[config.mk]
export PLATFORM = asap7
export DESIGN_NAME = iir1_filter_mc_flat
export DESIGN_NICKNAME = d
export VERILOG_FILES = /design/src/rtl/iir_pkg.sv /design/src/rtl/iir1_filter_mc_if.sv /design/src/rtl/iir1_mac.sv /design/src/rtl/iir1_filter_mc.sv /design/src/flat_wrapper.sv
export SDC_FILE = /design/constraint.sdc
export NUM_CORES = 1
export LEC_CHECK = 0
export BUFFER_PORTS_ARGS = -buffer_cell BUFx4_ASAP7_75t_R
export CORE_UTILIZATION = 35
export CORNER = BC
export CTS_CLUSTER_SIZE = 24
export DETAILED_ROUTE_END_ITERATION = 10
export PLACE_DENSITY = 0.63
export SLEW_MARGIN = 5
export SYNTH_ARGS = -nofsm -noshare
export SYNTH_HDL_FRONTEND = slang
export SYNTH_HIERARCHICAL = 1
export SYNTH_MINIMUM_KEEP_SIZE = 0
export SYNTH_SLANG_ARGS = --single-unit
[constraint.sdc]
# times in ps, capacitances in fF
create_clock -name AUDIO_CLK -period 1300 [get_ports AUDIO_CLK]
set_clock_uncertainty 20 [all_clocks]
set_input_delay 260 -clock AUDIO_CLK [delete_from_list [all_inputs] [get_ports AUDIO_CLK]]
set_output_delay 260 -clock AUDIO_CLK [all_outputs]
set_load 0.5 [all_outputs]
[src/rtl/iir_pkg.sv]
// Shared types and arithmetic helpers for the multi-channel first-order IIR filter.
package iir_pkg;

    typedef enum logic [1:0] {
        IDLE,
        CALC,
        DONE
    } iir_state_e;

    localparam logic MODE_HPF = 1'b0;
    localparam logic MODE_LPF = 1'b1;

    // Half an LSB of the coefficient scale, added before the shift for round half-up.
    function automatic logic [63:0] round_const(input int unsigned coef_w);
        return (coef_w == 0) ? 64'd0 : (64'd1 << (coef_w - 1));
    endfunction

    function automatic logic signed [63:0] saturate(input logic signed [63:0] v,
                                                    input int unsigned w);
        logic signed [63:0] hi;
        logic signed [63:0] lo;
        hi = (64'sd1 <<< (w - 1)) - 64'sd1;
        lo = -hi - 64'sd1;
        if (v > hi) return hi;
        if (v < lo) return lo;
        return v;
    endfunction

endpackage

[src/rtl/iir1_filter_mc_if.sv]
// Frame-level handshake between the audio path and the IIR filter.
interface iir1_filter_mc_if #(
    parameter int unsigned SAMPLE_W = 16,
    parameter int unsigned NUM_CH   = 2,
    parameter int unsigned COEF_W   = 16
);
    logic                         in_valid;
    logic [NUM_CH*SAMPLE_W-1:0]   in_data;
    logic [COEF_W-1:0]            coef;
    logic                         mode;
    logic                         clear;
    logic                         busy;
    logic                         out_valid;
    logic [NUM_CH*SAMPLE_W-1:0]   out_data;
    logic                         overrun;

    modport master (
        output in_valid, in_data, coef, mode, clear,
        input  busy, out_valid, out_data, overrun
    );

    modport slave (
        input  in_valid, in_data, coef, mode, clear,
        output busy, out_valid, out_data, overrun
    );
endinterface

[src/rtl/iir1_mac.sv]
// Single-channel combinational IIR datapath: y from (x, x1, y1, coef, mode).
// IIR1_SATURATE_EN selects saturation; otherwise the result wraps to SAMPLE_W bits.
module iir1_mac
    import iir_pkg::*;
#(
    parameter int unsigned SAMPLE_W = 16,
    parameter int unsigned COEF_W   = 16
) (
    input  logic signed [SAMPLE_W-1:0] x,
    input  logic signed [SAMPLE_W-1:0] x1,
    input  logic signed [SAMPLE_W-1:0] y1,
    input  logic        [COEF_W-1:0]   coef,
    input  logic                       mode,
    output logic signed [SAMPLE_W-1:0] y
);
    localparam int unsigned W  = SAMPLE_W + 2;
    localparam int unsigned RW = W + 1;
    localparam int unsigned PW = W + COEF_W + 1;

    logic signed [W-1:0]  xe, x1e, y1e, diff, scaled;
    logic signed [PW-1:0] diff_x, coef_x, prod, rnd, shifted;
    logic signed [RW-1:0] y_full;

    always_comb begin
        xe      = W'(x);
        x1e     = W'(x1);
        y1e     = W'(y1);
        diff    = (mode == MODE_LPF) ? (xe - y1e) : (y1e + xe - x1e);
        diff_x  = PW'(diff);
        coef_x  = $signed(PW'(coef));
        prod    = diff_x * coef_x;
        rnd     = prod + $signed(PW'(round_const(COEF_W)));
        shifted = rnd >>> COEF_W;
        scaled  = W'(shifted);
        y_full  = (mode == MODE_LPF) ? (RW'(scaled) + RW'(y1e)) : RW'(scaled);
`ifdef IIR1_SATURATE_EN
        y = SAMPLE_W'(saturate(64'(y_full), SAMPLE_W));
`else
        y = y_full[SAMPLE_W-1:0];
`endif
    end

endmodule

[src/rtl/iir1_filter_mc.sv]
// First-order HPF/LPF over NUM_CH packed channels sharing one multiplier, one channel per cycle.
// Build option IIR1_SATURATE_EN: saturate results instead of wrapping.
module iir1_filter_mc
    import iir_pkg::*;
#(
    parameter int unsigned SAMPLE_W = 16,
    parameter int unsigned NUM_CH   = 2,
    parameter int unsigned COEF_W   = 16
) (
    input logic             AUDIO_CLK,
    input logic             rst,
    iir1_filter_mc_if.slave bus
);
    localparam int unsigned DW     = NUM_CH * SAMPLE_W;
    localparam int unsigned CH_W   = (NUM_CH > 1) ? $clog2(NUM_CH) : 1;
    localparam int unsigned SLOT_W = $clog2(DW);
    localparam logic [CH_W-1:0] LAST_CH = CH_W'(NUM_CH - 1);

    iir_state_e state_q, state_d;

    logic [CH_W-1:0]   ch_q;
    logic [DW-1:0]     x_frame_q, shadow_q, shadow_d, out_data_q;
    logic [COEF_W-1:0] coef_q;
    logic              mode_q;
    logic signed [SAMPLE_W-1:0] x1_q [NUM_CH];
    logic signed [SAMPLE_W-1:0] y1_q [NUM_CH];
    logic busy_q, out_valid_q, overrun_q;
    logic accept, last_ch;
    logic [SLOT_W-1:0] slot;
    logic signed [SAMPLE_W-1:0] x_sel, y_calc;

    assign accept  = (state_q == IDLE) && bus.in_valid && !bus.clear;
    assign last_ch = (ch_q == LAST_CH);

    // Channel 0 sits in the MSBs, so the slot offset counts down with the channel index.
    always_comb begin
        slot     = SLOT_W'((NUM_CH - 1 - 32'(ch_q)) * SAMPLE_W);
        x_sel    = x_frame_q[slot +: SAMPLE_W];
        shadow_d = shadow_q;
        shadow_d[slot +: SAMPLE_W] = y_calc;
    end

    iir1_mac #(
        .SAMPLE_W(SAMPLE_W),
        .COEF_W  (COEF_W)
    ) u_mac (
        .x   (x_sel),
        .x1  (x1_q[ch_q]),
        .y1  (y1_q[ch_q]),
        .coef(coef_q),
        .mode(mode_q),
        .y   (y_calc)
    );

    always_ff @(posedge AUDIO_CLK or negedge rst) begin
        if (!rst) state_q <= IDLE;
        else      state_q <= state_d;
    end

    always_comb begin
        state_d = state_q;
        unique case (state_q)
            IDLE:    if (accept) state_d = CALC;
            CALC:    if (bus.clear) state_d = IDLE;
                     else if (last_ch) state_d = DONE;
            DONE:    state_d = IDLE;
            default: state_d = IDLE;
        endcase
    end

    // The shadow is published on the last CALC edge so out_valid is high during DONE,
    // keeping the accept-to-valid latency at NUM_CH+1.
    always_ff @(posedge AUDIO_CLK or negedge rst) begin
        if (!rst) begin
            ch_q        <= '0;
            x_frame_q   <= '0;
            coef_q      <= '0;
            mode_q      <= MODE_HPF;
            shadow_q    <= '0;
            out_data_q  <= '0;
            busy_q      <= 1'b0;
            out_valid_q <= 1'b0;
            overrun_q   <= 1'b0;
            for (int unsigned i = 0; i < NUM_CH; i++) begin
                x1_q[i] <= '0;
                y1_q[i] <= '0;
            end
        end else begin
            out_valid_q <= 1'b0;
            overrun_q   <= bus.in_valid && (state_q != IDLE);
            if (bus.clear) begin
                for (int unsigned i = 0; i < NUM_CH; i++) begin
                    x1_q[i] <= '0;
                    y1_q[i] <= '0;
                end
                ch_q   <= '0;
                busy_q <= 1'b0;
            end else if (accept) begin
                x_frame_q <= bus.in_data;
                coef_q    <= bus.coef;
                mode_q    <= bus.mode;
                ch_q      <= '0;
                busy_q    <= 1'b1;
            end else if (state_q == CALC) begin
                shadow_q   <= shadow_d;
                x1_q[ch_q] <= x_sel;
                y1_q[ch_q] <= y_calc;
                ch_q       <= ch_q + 1'b1;
                if (last_ch) begin
                    out_data_q  <= shadow_d;
                    out_valid_q <= 1'b1;
                    busy_q      <= 1'b0;
                end
            end
        end
    end

    assign bus.busy      = busy_q;
    assign bus.out_valid = out_valid_q;
    assign bus.out_data  = out_data_q;
    assign bus.overrun   = overrun_q;

endmodule

[src/flat_wrapper.sv]
// flat-port wrapper written by rule: the top's interface ports become plain ports
module iir1_filter_mc_flat import iir_pkg::*;
#(
    parameter int unsigned SAMPLE_W = 16,
    parameter int unsigned NUM_CH   = 2,
    parameter int unsigned COEF_W   = 16
)
  (AUDIO_CLK, rst, bus_in_valid, bus_in_data, bus_coef, bus_mode, bus_clear, bus_busy, bus_out_valid, bus_out_data, bus_overrun);
  iir1_filter_mc_if #(.SAMPLE_W(SAMPLE_W), .NUM_CH(NUM_CH), .COEF_W(COEF_W)) bus_i ();
  input logic AUDIO_CLK;
  input logic rst;
  input wire logic [$bits(bus_i.in_valid)-1:0] bus_in_valid;
  input wire logic [$bits(bus_i.in_data)-1:0] bus_in_data;
  input wire logic [$bits(bus_i.coef)-1:0] bus_coef;
  input wire logic [$bits(bus_i.mode)-1:0] bus_mode;
  input wire logic [$bits(bus_i.clear)-1:0] bus_clear;
  output wire logic [$bits(bus_i.busy)-1:0] bus_busy;
  output wire logic [$bits(bus_i.out_valid)-1:0] bus_out_valid;
  output wire logic [$bits(bus_i.out_data)-1:0] bus_out_data;
  output wire logic [$bits(bus_i.overrun)-1:0] bus_overrun;
  assign bus_i.in_valid = bus_in_valid;
  assign bus_i.in_data = bus_in_data;
  assign bus_i.coef = bus_coef;
  assign bus_i.mode = bus_mode;
  assign bus_i.clear = bus_clear;
  assign bus_busy = bus_i.busy;
  assign bus_out_valid = bus_i.out_valid;
  assign bus_out_data = bus_i.out_data;
  assign bus_overrun = bus_i.overrun;
  iir1_filter_mc #(.SAMPLE_W(SAMPLE_W), .NUM_CH(NUM_CH), .COEF_W(COEF_W)) u_core (.AUDIO_CLK(AUDIO_CLK), .rst(rst), .bus(bus_i));
endmodule
After elaboration in Yosys (flattened, before gate mapping) --
Index checks and enable logic that the tools add are counted.
Operators by class: $add $sub $neg 8, multiply operators 1, $lt $le $gt $ge 2, eq/ne operators 4, shift operators 3, mux-type cells 34, bitwise logic cells 3, reduce and logical (&&, ||, !) cells 16
Operator list (count):
- $mux 32 | 6
- $mux 16 | 8
- $bwmux 32 | 3
- $add 32x17->32 const B | 1
- $mul 18x17->32 | 1
- $shift 16x7->32 const A | 1
- $shiftx 16x7->32 | 1
- $shiftx 32x6->16 | 1
- $mux 18 | 1
- $sub 17x16->18 | 1
- $add 16x16->17 | 1
- $sub 16x16->17 | 1
- $add 16x16->16 | 1
- $demux 16 s1 | 1
- $mux 1 | 11
- $reduce_and 2->1 | 4
- $neg 5->7 | 1
- $mux 2 | 3
- $reduce_bool 3->1 | 2
- $logic_and 1x1->1 | 4
- $pmux 2 s2 | 1
- $reduce_and 4->1 | 1
- $reduce_bool 2->1 | 2
- $ne 3x2->1 const B | 1
- 12 further kinds | 13
Storage, ports and cells: bits in registers 183, output and inout port bits 35

Longest topological paths before layout --
Gate-level depths: netlist of run 1.
depth in word-level cells 15, depth in mapped cells 61, mapped depth without buffers 54

Cells and area by module --
Netlist of run 1, hierarchy kept.
Modules (own cells, without submodules):
- iir1_mac | instances 1, cells each 1983, area each 213.976 um2
- iir1_filter_mc | instances 1, cells each 809, area each 122.793 um2

Worst setup path after synthesis of run 1 --
Ideal clock, no wire load.
path kind reg2reg, start point reg u_core.ch_q, end point reg u_core.out_data_q[14], in the netlist u_core/bus.out_data[14], arrival 1331.2 ps, data required time 1264.7 ps, path slack -66.4 ps, cell stages (with the launch flop) 55, buffers on the path 6, period minus slack after synthesis 1366.4 ps, cell sequence DFFASRHQNx1 -> BUFx3 -> INVx2 -> BUFx3 -> BUFx3 -> BUFx3 -> AOI21x1 -> INVx2 -> FAx1 -> OR2x2 -> AND2x2 -> AO221x1 -> AND5x1 -> OR4x1 -> AOI221x1 -> NOR2x1 -> XNOR2x2 -> AND2x2 -> [... 19 more ...] -> OA21x2 -> XNOR2x2 -> FAx1 -> FAx1 -> FAx1 -> OA211x2 -> AOI211x1 -> AO31x2 -> AO22x1 -> AO31x2 -> AO221x1 -> AND4x1 -> OR4x1 -> AO21x1 -> AND5x1 -> INVx1 -> OR5x1 -> OAI21x1
Between the ends: longest elaborated chain between the ends 13
Ends and longest elaborated chain:
- start, declared | line iir1_filter_mc.sv:21 | logic [CH_W-1:0] ch_q;
- start signal, assigned | line iir1_filter_mc.sv:108 | ch_q <= ch_q + 1'b1;
- parallel branches: the longest is 10 deep, another holds $mul 18x17->32
- $mux 16 (*) | line iir1_mac.sv:35 | y_full = (mode == MODE_LPF) ? (RW'(scaled) + RW'(y1e)) : RW'(scaled);
- named net u_core.y_calc[14] | line iir1_filter_mc.sv:30 | logic signed [SAMPLE_W-1:0] x_sel, y_calc;
- $shiftx 16x7->32 (*) | line iir1_filter_mc.sv:40 | shadow_d[slot +: SAMPLE_W] = y_calc;
- $bwmux 32 (*) | line iir1_filter_mc.sv:40
- end signal, assigned | line iir1_filter_mc.sv:110 | out_data_q <= shadow_d;
- end, declared | line iir1_filter_mc.sv:22 | logic [DW-1:0] x_frame_q, shadow_q, shadow_d, out_data_q;
Mark *: on every way through the listed nets, which the timed path passes. The select of a mux whose other input is x is not followed. A chain may end at the register's enable or synchronous reset.

Worst setup path in the final report of run 1 --
start point reg u_core.ch_q, end point reg u_core.out_data_q[14], in the netlist u_core/bus.out_data[14]
RTL lines:
- $sub 1x1->1 (*) | line iir1_filter_mc.sv:37 | slot = SLOT_W'((NUM_CH - 1 - 32'(ch_q)) * SAMPLE_W);
- $shiftx 32x6->16 (*) | line iir1_filter_mc.sv:38 | x_sel = x_frame_q[slot +: SAMPLE_W];
- named net u_core.x_sel[2] | line iir1_filter_mc.sv:30
- $add 16x16->17 | line iir1_mac.sv:28 | diff = (mode == MODE_LPF) ? (xe - y1e) : (y1e + xe - x1e);
- $sub 17x16->18 | line iir1_mac.sv:28
- $mux 18 (*) | line iir1_mac.sv:28
- $mul 18x17->32 (*) | line iir1_mac.sv:31 | prod = diff_x * coef_x;
- $add 32x17->32 (*) | line iir1_mac.sv:32 | rnd = prod + $signed(PW'(round_const(COEF_W)));
- $add 16x16->16 | line iir1_mac.sv:35
- $mux 16 (*) | line iir1_mac.sv:35
- named net u_core.y_calc[14] | line iir1_filter_mc.sv:30
- $shiftx 16x7->32 (*) | line iir1_filter_mc.sv:40
- $bwmux 32 (*) | line iir1_filter_mc.sv:40
Mark *: on every way through the listed nets, which the timed path passes. The rest lies on a longest branch. The select of a mux whose other input is x is not followed.

==> flow_summary.json, run 1 <==
{
  "grt.total_usage": 0.0855,
  "clk_pin_slew_ps": 12,
  "critPathSlowestCell": "DFFASRHQNx1_ASAP7_75t_R",
  "fillers": 4698,
  "synth_area_leader_cell": "DFFASRHQNx1_ASAP7_75t_R",
  "syn-cell-area_um2": 337,
  "syn_to_final_growth_pct": 9.55,
  "synthesis.yosys.warnings": 34,
  "critical-path-top-cell-by-count": "MAJx2_ASAP7_75t_R",
  "maximum_number_of_buffers_from_clock_root_to_sink": 2,
  "number_of_detailed_routing_iterations_run_before_antenna_repair": 4,
  "die_width_um": 33.0,
  "finalWorstPathRequiredPeriod_ps": 1277,
  "simple_gate_share_of_the_synthesized_area": 0.246,
  "critPathLaunch": "u_core/ch_q$_DFFE_PN0P_",
  "timing.critical_path.arrival_ps": 1301,
  "report.final.hold_viol_count": 0,
  "via_count": 24426,
  "r2r_end": "u_core/bus.out_data[14]$_DFFE_PN0P_",
  "detail_route.drc_violations": 0,
  "antenna_left": 0,
  "global_route_wire_length_before_repair_um": 12000,
  "slew_viol_final": 0,
  "layout.area.seq_um2": 63.3,
  "routed_wire_length_per_instance_um": 2.34,
  "ys_async_sr_fraction": 1.00,
  "routed_via_density": 7.36,
  "ff_latch_count_synth": 167,
  "drtIter0Drc": 652,
  "run_status": "completed",
  "max-cap-violations": 0,
  "timing.critical_path.required_ps": 1325,
  "synthAdderAreaFrac": 0.178,
  "hold_class": "flop to flop",
  "numCtsBuffers": 17,
  "final_util": 0.387,
  "insertion_delay_ps": 82,
  "avgSynthCellArea_um2": 0.121,
  "holdCritStartpoint": "u_core/bus.out_data[9]$_DFFE_PN0P_",
  "core_um2": 952,
  "place.gp.congestion": 0.591,
  "worstSetupStartpointType": "flop",
  "synth_comb_area_leader": "simple AND/OR/NAND/NOR gates",
  "clkSinkCount": 167,
  "final_setup_fails": 0,
  "placement_rows": 114,
  "synth.area.top_cells": "DFFASRHQNx1_ASAP7_75t_R, FAx1_ASAP7_75t_R, XNOR2x2_ASAP7_75t_R, AND2x2_ASAP7_75t_R, INVx1_ASAP7_75t_R",
  "multi_input_logic_area_um2": 237,
  "place_hpwl_um": 6020,
  "yosys.area_share.xor_xnor": 0.122,
  "nets": 3316,
  "timing.final.crit_share": 0.982,
  "global_route.overflow_total": 0,
  "layout-drive-gt1-share": 0.365,
  "synth_compound_area_frac": 0.154,
  "max_clock_freq_ghz": 0.783,
  "unrepaired_setup_endpoints_after_global_routing": "yes",
  "detail_route.wirelength_um": 7790,
  "whs_path_depth": 1,
  "n_antenna_cell": 0,
  "crit_fanout": 8,
  "cts_tree": "done",
  "fp.dieArea_mm2": 0.00109,
  "synthesis.instances": 2792,
  "initial_core_util": 0.354,
  "cts.root.buffer_cell": "BUFx8_ASAP7_75t_R",
  "critical_path.max_stage_delay_ps": 49,
  "worst_hold_path.endpoint": "u_core/bus.out_data[9]$_DFFE_PN0P_",
  "final_area_um2": 369,
  "end_kind": "flop",
  "timing_worst_slew_pin_value_ps": 276,
  "totalNegativeSetupSlack_ps": 0,
  "synth_seq_area_share": 0.188,
  "die_height_um": 33.0,
  "ios": 88,
  "worst-r2r-cell-count": 58,
  "synth-main-ff-cell": "DFFASRHQNx1_ASAP7_75t_R",
  "place.port_buffers": 87,
  "grt_start_max_net_pins": 115,
  "cts_max_level": 4,
  "synth.distinct_cells": 51,
  "critical_path.reg2reg.startpoint": "u_core/ch_q$_DFFE_PN0P_",
  "number_of_global_route_vias_before_repair": 21902,
  "placement.cell_area_um2": 355,
  "r2r_setup_slack_ps": 23,
  "worst_rel_slew_slack": 0.137,
  "ctsHoldBuffers": 0,
  "area_share_of_the_largest_cell_type_after_synthesis": 0.188,
  "criticalPathCategory": "flop to flop"
}
[sequential cells by signal, indices dropped and copies added (netlist names), 2 cells and up]
signal,cells
u_core/shadow_q,16
u_core/coef_q,16
u_core/bus.out_data,32
u_core/y1_q,32
u_core/x1_q,32
u_core/state_q,2
u_core/x_frame_q,32
[critical path: cells and delay by family, from the launching register on]
family          cells  cell delay [ps]
xor+xnor            1               24
compound gates     11              221
simple gates       10              180
fa+ha+maj          22              553
buf+inv            14              199
flops               1               49
[kinds of logic after synthesis]
group | count (synthesis)
AND/OR/NAND/NOR | 892
buffers and inverters | 719
AO/OA/AOI/OAI | 435
adder cells (fa/ha/maj) | 323
XOR/XNOR | 255
flip-flops | 167
other | 1
[cell usage in the layout (no fill, tap or decap), types with 24 or more instances in the layout]
master                   netlist  routed
NAND2x1_ASAP7_75t_R          128     125
OR3x1_ASAP7_75t_R             44      44
XNOR2x2_ASAP7_75t_R          188     188
OA211x2_ASAP7_75t_R           25      25
AO21x1_ASAP7_75t_R           119     116
NOR2x1_ASAP7_75t_R            78      77
AOI21x1_ASAP7_75t_R           48      48
MAJx2_ASAP7_75t_R             81      81
AOI211x1_ASAP7_75t_R          38      38
BUFx3_ASAP7_75t_R             12     122
XOR2x2_ASAP7_75t_R            61      61
AO22x1_ASAP7_75t_R            25      24
AND4x1_ASAP7_75t_R           102     100
AND3x1_ASAP7_75t_R            94      94
AND2x2_ASAP7_75t_R           296     290
BUFx4_ASAP7_75t_R              0      90
OA21x2_ASAP7_75t_R            85      85
OAI21x1_ASAP7_75t_R           30      30
OR5x1_ASAP7_75t_R             51      51
FAx1_ASAP7_75t_R             242     242
TIEHIx1_ASAP7_75t_R            1     167
DFFASRHQNx1_ASAP7_75t_R      167     167
INVx1_ASAP7_75t_R            530     525
OR2x2_ASAP7_75t_R             51      51
[final cells by class]
cell class | instances | share of cell area
multi-input cells | 1905 | 0.641
flip-flops and latches | 167 | 0.172
inverters | 536 | 0.0642
repair buffers | 227 | 0.0600
well taps | 286 | 0.0226
tie cells | 167 | 0.0198
clock buffers | 19 | 0.0148
clock inverters | 13 | 0.00589
[stage by stage]
step	instances	setup slack [ps]	hold slack [ps]
CTS	3272	0.793	18.4
finish	3320	23.5	18.0
global route	3320	-10.8	19.9
detailed placement	3230	-29.6	18.2
global placement	3230	-22.9	18.0
floorplan	2958	-16.1	16.9
[synth_stat cells (2+ instances only)]
master                   count
AND2x2_ASAP7_75t_R         296
AO22x1_ASAP7_75t_R          25
INVx1_ASAP7_75t_R          530
AOI21x1_ASAP7_75t_R         48
AO221x1_ASAP7_75t_R         16
MAJx2_ASAP7_75t_R           81
OR4x1_ASAP7_75t_R           21
OAI21x1_ASAP7_75t_R         30
AO211x2_ASAP7_75t_R          5
DFFASRHQNx1_ASAP7_75t_R    167
XNOR2x1_ASAP7_75t_R          6
AO21x1_ASAP7_75t_R         119
OA31x2_ASAP7_75t_R           5
OR2x2_ASAP7_75t_R           51
BUFx6f_ASAP7_75t_R           9
AO22x2_ASAP7_75t_R          11
BUFx2_ASAP7_75t_R          161
OA22x2_ASAP7_75t_R           3
FAx1_ASAP7_75t_R           242
NOR3x1_ASAP7_75t_R           6
OR5x1_ASAP7_75t_R           51
OAI22x1_ASAP7_75t_R          2
OA222x2_ASAP7_75t_R          2
AO32x1_ASAP7_75t_R           8
OA211x2_ASAP7_75t_R         25
XOR2x2_ASAP7_75t_R          61
AND3x1_ASAP7_75t_R          94
NOR2x1_ASAP7_75t_R          78
NAND3x1_ASAP7_75t_R          7
AO31x2_ASAP7_75t_R           4
AOI221x1_ASAP7_75t_R         4
OR3x1_ASAP7_75t_R           44
AO222x2_ASAP7_75t_R          2
AOI211x1_ASAP7_75t_R        38
AND4x1_ASAP7_75t_R         102
BUFx3_ASAP7_75t_R           12
INVx2_ASAP7_75t_R            5
AOI22x1_ASAP7_75t_R          2
XNOR2x2_ASAP7_75t_R        188
AND5x1_ASAP7_75t_R           9
NAND2x1_ASAP7_75t_R        128
OA21x2_ASAP7_75t_R          85
[worst max path at each step]
stage                                     endpoint  slack (ps)  cells past startpoint
2_1_floorplan  u_core/bus.out_data[14]$_DFFE_PN0P_         -16                     57
3_3_place_gp   u_core/bus.out_data[14]$_DFFE_PN0P_         -23                     55
3_5_place_dp   u_core/bus.out_data[14]$_DFFE_PN0P_         -30                     55
4_1_cts        u_core/bus.out_data[13]$_DFFE_PN0P_         0.8                     49
5_1_grt        u_core/bus.out_data[12]$_DFFE_PN0P_         -11                     57
6_report       u_core/bus.out_data[14]$_DFFE_PN0P_          23                     58
[repair_timing]
action | CTS | global route
setup buffers | 10 | 44
pin swaps | 8 | 78
endpoints found under the setup margin | 14 | 22
resized for setup | 0 | 31
gates cloned | 0 | 4
[per-layer routing]
layer / GRT usage / vias up / routed length [µm]
M1: - / 8760 / -
M2: 0.218 / 14224 / 3140
M3: 0.173 / 1359 / 3880
M4: 0.0125 / 83 / 666
M5: 0.0119 / 0 / 103
M6: 0 / 0 / 0
M7: 0 / - / 0
Power of run 1 is not shown: default switching activity piles up to over one toggle a cycle in this logic, so the estimate is an artifact.
==> run 2, diff against run 1 <==
--- a/config.mk
+++ b/config.mk
@@ -10,6 +10,7 @@
 export CORNER = BC
 export CTS_CLUSTER_SIZE = 24
 export DETAILED_ROUTE_END_ITERATION = 10
+export GPL_TIMING_DRIVEN = 0
 export PLACE_DENSITY = 0.63
 export SLEW_MARGIN = 5
 export SYNTH_ARGS = -nofsm -noshare
==> run 2 against run 1 <==
Register-to-register slack worse by 17 ps. Global-route usage grew 1.0 points. Maximum frequency fell by 1.3%. Core utilization grew 1.8 points. Critical endpoint unchanged.
==> flow_summary.json, run 2 (synthesized netlist as in run 1, its figures left out) <==
{
  "worst_rel_slew_slack": 0.601,
  "critical-path-top-cell-by-count": "MAJx2_ASAP7_75t_R",
  "antenna_left": 0,
  "place.gp.congestion": 0.608,
  "initial_core_util": 0.354,
  "mostFrequentLayoutCells": "INVx1_ASAP7_75t_R, AND2x2_ASAP7_75t_R, FAx1_ASAP7_75t_R, XNOR2x2_ASAP7_75t_R",
  "timing_worst_slew_pin_value_ps": 128,
  "timing.final.crit_share": 0.995,
  "numCtsBuffers": 17,
  "m3_wirelength_um": 4570,
  "detail_route.drc_violations": 0,
  "detail_route.wirelength_um": 8720,
  "placement.cell_area_um2": 363,
  "place_hpwl_um": 7020,
  "report.final.hold_viol_count": 0,
  "global_route_wire_length_before_repair_um": 13100,
  "layout-drive-gt1-share": 0.402,
  "number_of_detailed_routing_iterations_run_before_antenna_repair": 4,
  "die_height_um": 33.0,
  "finalWorstPathRequiredPeriod_ps": 1293,
  "n_antenna_cell": 0,
  "ios": 88,
  "critPathSlowestCell": "DFFASRHQNx1_ASAP7_75t_R",
  "final_area_um2": 386,
  "grt.total_usage": 0.0959,
  "place.port_buffers": 87,
  "final_setup_fails": 0,
  "final.setup.worst_slack_ps": 6.59,
  "wl_m2_um": 3220,
  "core_um2": 952,
  "global_route.overflow_total": 0,
  "die_width_um": 33.0,
  "run_status": "completed",
  "clkSinkCount": 167,
  "grt_start_max_net_pins": 71,
  "clk_pin_slew_ps": 13,
  "fp.dieArea_mm2": 0.00109,
  "slew_viol_final": 0,
  "cts_tree": "done",
  "syn_to_final_growth_pct": 14.6,
  "drtIter0Drc": 550,
  "cts_max_level": 4,
  "layout.cells.most_common": "INVx1_ASAP7_75t_R",
  "nets": 3483,
  "number_of_global_route_vias_before_repair": 23243,
  "timing.critical_path.required_ps": 1326,
  "timing.critical_path.arrival_ps": 1319,
  "maximum_number_of_buffers_from_clock_root_to_sink": 2,
  "worstSetupStartpointType": "flop",
  "ctsHoldBuffers": 0,
  "criticalPathCategory": "flop to flop",
  "hold_class": "flop to flop",
  "number_of_standard_cells_in_the_layout_taps_in_and_fillers_out": 3487,
  "placement_rows": 114,
  "crit_fanout": 10,
  "routed_via_density": 7.36,
  "insertion_delay_ps": 65,
  "cts.root.buffer_cell": "BUFx8_ASAP7_75t_R",
  "critical_path.max_stage_delay_ps": 42,
  "dpl_cells": 3333,
  "max-cap-violations": 0,
  "routed_wire_length_per_instance_um": 2.50,
  "fillers": 4892,
  "via_count": 25654,
  "unrepaired_setup_endpoints_after_global_routing": "yes",
  "totalNegativeSetupSlack_ps": 0,
  "max_clock_freq_ghz": 0.773,
  "end_kind": "flop",
  "routed-wl-m4_um": 852,
  "pre_cts_slack_ps": -166
}
[run 2: metal layers]
metal  global-route usage  share of wire
M3                  0.209           0.52
M6                      0              0
M4                 0.0187          0.098
M5                0.00846         0.0089
M7                      0        0.00011
M2                  0.227           0.37
[run 2: path summary, 6_finish.rpt]
path | startpoint | to | slack, ps | cells after the start
max in group asynchronous | rst | u_core/y1_q[9]$_DFFE_PN0P_ | 947 | 3
min in group asynchronous | rst | u_core/coef_q[15]$_DFFE_PN0P_ | 184 | 1
worst max-delay path | u_core/ch_q$_DFFE_PN0P_ | u_core/bus.out_data[14]$_DFFE_PN0P_ | 7 | 59
worst min-delay path | u_core/bus.out_data[1]$_DFFE_PN0P_ | u_core/bus.out_data[1]$_DFFE_PN0P_ | 18 | 1
worst min register to register | u_core/bus.out_data[1]$_DFFE_PN0P_ | u_core/bus.out_data[1]$_DFFE_PN0P_ | 18 | 1
worst max register to register | u_core/ch_q$_DFFE_PN0P_ | u_core/bus.out_data[14]$_DFFE_PN0P_ | 7 | 59
[run 2: timing repair]
item | CTS | global route
gates resized for setup | 61 | 18
pin swaps | 80 | 70
endpoints found under the setup margin | 42 | 22
cloned | 0 | 1
setup buffers | 97 | 33
[run 2: layout make-up]
type,count,area (µm²),area share
multi-input cells,1905,237,0.615
flip-flops and latches,167,63.3,0.164
inverters,536,23.8,0.0617
repair buffers,220,21.3,0.0553
plain buffers,174,15.7,0.0408
well taps,286,8.34,0.0216
tie cells,167,7.30,0.0189
clock buffers,18,5.54,0.0144
clock inverters,14,3.32,0.00862
[run 2: metrics by stage]
step,hold slack [ps],utilization
floorplan,16.9,-
global placement,18.1,0.381
detailed placement,18.2,0.381
CTS,18.4,0.401
global route,19.9,0.405
finish,18.1,0.405
[run 2: critical path, delay by kind of cell (launching register included)]
| family | cells | cell delay [ps] |
|---|---|---|
| and+or+nand+nor | 8 | 147 |
| AOI/OAI and AO/OA | 10 | 200 |
| xor gates and xnor gates | 2 | 58 |
| DFF | 1 | 42 |
| adders and majority gates | 22 | 552 |
| buffers and inverters | 17 | 235 |
Power of run 2 is left out for the same reason.
==> run 3, diff against run 2 <==
--- a/config.mk
+++ b/config.mk
@@ -5,6 +5,7 @@
 export SDC_FILE = /design/constraint.sdc
 export NUM_CORES = 1
 export LEC_CHECK = 0
+export ABC_AREA = 1
 export BUFFER_PORTS_ARGS = -buffer_cell BUFx4_ASAP7_75t_R
 export CORE_UTILIZATION = 35
 export CORNER = BC
@@ -15,6 +16,4 @@
 export SLEW_MARGIN = 5
 export SYNTH_ARGS = -nofsm -noshare
 export SYNTH_HDL_FRONTEND = slang
-export SYNTH_HIERARCHICAL = 1
-export SYNTH_MINIMUM_KEEP_SIZE = 0
 export SYNTH_SLANG_ARGS = --single-unit
==> run 3 against run 2 <==
Area after synthesis decreased by 3.9%. Wire length down 13%. Sequential cell count stayed put. Sequential share of layout area rose by 1.3 points. Die area fell by 3.7%. Non-clock buffer count is 180 lower. Global-route usage decreased by 0.68 points. Largest cell class unchanged. Highest routed layer is now M6.
==> flow_summary.json, run 3 <==
{
  "run_status": "completed",
  "insertion_delay_ps": 74,
  "synth.area.top_cells": "DFFASRHQNx1_ASAP7_75t_R, FAx1_ASAP7_75t_R, INVx1_ASAP7_75t_R, NOR2x1_ASAP7_75t_R, XOR2x2_ASAP7_75t_R",
  "area_share_of_the_largest_cell_type_after_synthesis": 0.196,
  "synth_seq_area_share": 0.196,
  "die_width_um": 32.4,
  "syn_to_final_growth_pct": 10.4,
  "global_route_wire_length_before_repair_um": 11700,
  "routed-wl-m4_um": 621,
  "place.gp.congestion": 0.616,
  "finalWorstPathRequiredPeriod_ps": 1251,
  "critPathSlowestCell": "FAx1_ASAP7_75t_R",
  "synth_area_leader_cell": "DFFASRHQNx1_ASAP7_75t_R",
  "max-cap-violations": 0,
  "timing.critical_path.required_ps": 1328,
  "drtIter0Drc": 481,
  "grt.total_usage": 0.0892,
  "routed_via_density": 6.71,
  "synth.distinct_cells": 38,
  "ios": 88,
  "avgSynthCellArea_um2": 0.114,
  "clk_pin_slew_ps": 12,
  "via_count": 22930,
  "end_kind": "flop",
  "slew_viol_final": 0,
  "grt_start_max_net_pins": 60,
  "global_route.overflow_total": 0,
  "place.port_buffers": 87,
  "hold_class": "flop to flop",
  "clkSinkCount": 167,
  "synth_common_cells": "INVx1_ASAP7_75t_R, NOR2x1_ASAP7_75t_R, FAx1_ASAP7_75t_R",
  "timing.final.crit_share": 0.962,
  "fp.dieArea_mm2": 0.00105,
  "pre_cts_slack_ps": -22.1,
  "criticalPathCategory": "flop to flop",
  "nets": 3429,
  "routed_wire_length_per_instance_um": 2.22,
  "core_um2": 918,
  "maximum_number_of_buffers_from_clock_root_to_sink": 2,
  "mostFrequentLayoutCells": "INVx1_ASAP7_75t_R, NOR2x1_ASAP7_75t_R, FAx1_ASAP7_75t_R, AO21x1_ASAP7_75t_R, AND2x2_ASAP7_75t_R",
  "placement_rows": 112,
  "wl_m2_um": 2810,
  "synthesis.yosys.warnings": 1,
  "syn-cell-area_um2": 324,
  "unrepaired_setup_endpoints_after_global_routing": "no",
  "timing.critical_path.arrival_ps": 1279,
  "final_setup_fails": 0,
  "cts.root.buffer_cell": "BUFx8_ASAP7_75t_R",
  "crit_fanout": 28,
  "die_height_um": 32.4,
  "m3_wirelength_um": 4050,
  "n_antenna_cell": 0,
  "initial_core_util": 0.353,
  "timing_worst_slew_pin_value_ps": 148,
  "fillers": 4854,
  "synthesis.instances": 2851,
  "number_of_detailed_routing_iterations_run_before_antenna_repair": 4,
  "place_hpwl_um": 6640,
  "critical_path.max_stage_delay_ps": 54,
  "ff_latch_count_synth": 167,
  "layout.cells.most_common": "INVx1_ASAP7_75t_R",
  "final.setup.worst_slack_ps": 49.2,
  "antenna_left": 0,
  "number_of_global_route_vias_before_repair": 21343,
  "cts_tree": "done",
  "cts_max_level": 4,
  "report.final.hold_viol_count": 0,
  "synth-main-ff-cell": "DFFASRHQNx1_ASAP7_75t_R",
  "ys_async_sr_fraction": 1.00,
  "layout-drive-gt1-share": 0.239,
  "most_used_standard_cell_by_instance_count_after_synthesis": "INVx1_ASAP7_75t_R",
  "worstSetupStartpointType": "flop",
  "detail_route.wirelength_um": 7580,
  "worst_rel_slew_slack": 0.538,
  "detail_route.drc_violations": 0,
  "numCtsBuffers": 17,
  "max_clock_freq_ghz": 0.799
}
==> run 3: cell count changes in the layout (fill, tap and decap cells not counted), sizes merged, moves of 56 or more <==
cell   delta
BUF     -180
XNOR2   -159
AO21    +123
NOR2    +207
XOR2     +83
AND2     -64
INV     +143
OAI21    +94
MAJ      -75
AOI21    +56
AND4    -103
NAND2    +95
==> run 3: repair_timing <==
item,CTS,global route
gates resized for setup,5,2
setup buffers,5,1
endpoints found under the setup margin,32,40
pin swaps,6,4
hold buffers,0,0
gates cloned,0,0
==> run 3: routing by layer <==
metal  global-route usage  vias to the layer above  share of wire
M1                      -                     8446              -
M2                  0.203                    13279           0.37
M3                  0.199                     1111           0.53
M4                 0.0172                       92          0.082
M5                 0.0101                        2          0.011
M6                      0                        0        0.00013
M7                      0                        -              0
==> run 3: cell type report <==
cell class,count,area (µm²),area share
Buffer,119,9.35,0.0262
Clock buffer,18,5.48,0.0153
Clock inverter,14,2.93,0.00820
Inverter,678,29.9,0.0838
Multi-Input combinational cell,1880,221,0.618
Sequential cell,167,63.3,0.177
Tap cell,281,8.19,0.0229
Tie cell,167,7.30,0.0204
Timing Repair Buffer,95,10.0,0.0281
==> run 3: stage by stage <==
| stage | std cells | TNS, ps | cell area, µm² | utilization | hold slack (ps) |
|---|---|---|---|---|---|
| finish | 3419 | 0 | 357 | 0.389 | 11.2 |
| global placement | 3385 | -251 | 348 | 0.379 | 17.4 |
| detailed placement | 3387 | -286 | 349 | 0.380 | 17.5 |
| CTS | 3422 | 0 | 357 | 0.389 | 6.98 |
| global route | 3419 | 0 | 357 | 0.389 | 15.2 |
| floorplan | 3017 | 0 | 331 | - | 15.6 |
==> run 3: kinds of logic after synthesis <==
family,after synthesis,share of synthesized area
and+or+nand+nor,864,0.244
buffers and inverters,803,0.123
AOI/OAI and AO/OA,580,0.189
adders and majority gates,257,0.161
xor gates and xnor gates,179,0.0888
DFF,167,0.196
other,1,0.000135
==> run 3: path summary, 6_finish.rpt <==
path	depth (start not counted)	slack, ps	start	to
min in group asynchronous	1	184	rst	u_core.bus.out_data[30]$_DFFE_PN0P_
hold reg to reg	1	11	u_core.x_frame_q[7]$_DFFE_PN0P_	u_core.x1_q[7]$_DFFE_PN0P_
setup reg to reg	56	49	u_core.ch_q$_DFFE_PN0P_	u_core.y1_q[14]$_DFFE_PN0P_
setup / recovery	56	49	u_core.ch_q$_DFFE_PN0P_	u_core.y1_q[14]$_DFFE_PN0P_
hold / removal	1	11	u_core.x_frame_q[7]$_DFFE_PN0P_	u_core.x1_q[7]$_DFFE_PN0P_
max in group asynchronous	2	969	rst	u_core.coef_q[11]$_DFFE_PN0P_
==> run 3: critical path, delay by kind of cell, from the launching register on <==
kind | cells | cell delay [ps]
buffers and inverters | 17 | 291
flip-flops | 1 | 43
XOR/XNOR | 2 | 50
AO/OA/AOI/OAI | 17 | 313
AND/OR/NAND/NOR | 12 | 199
adder cells (fa/ha/maj) | 8 | 283
Power of run 3 is left out for the same reason.
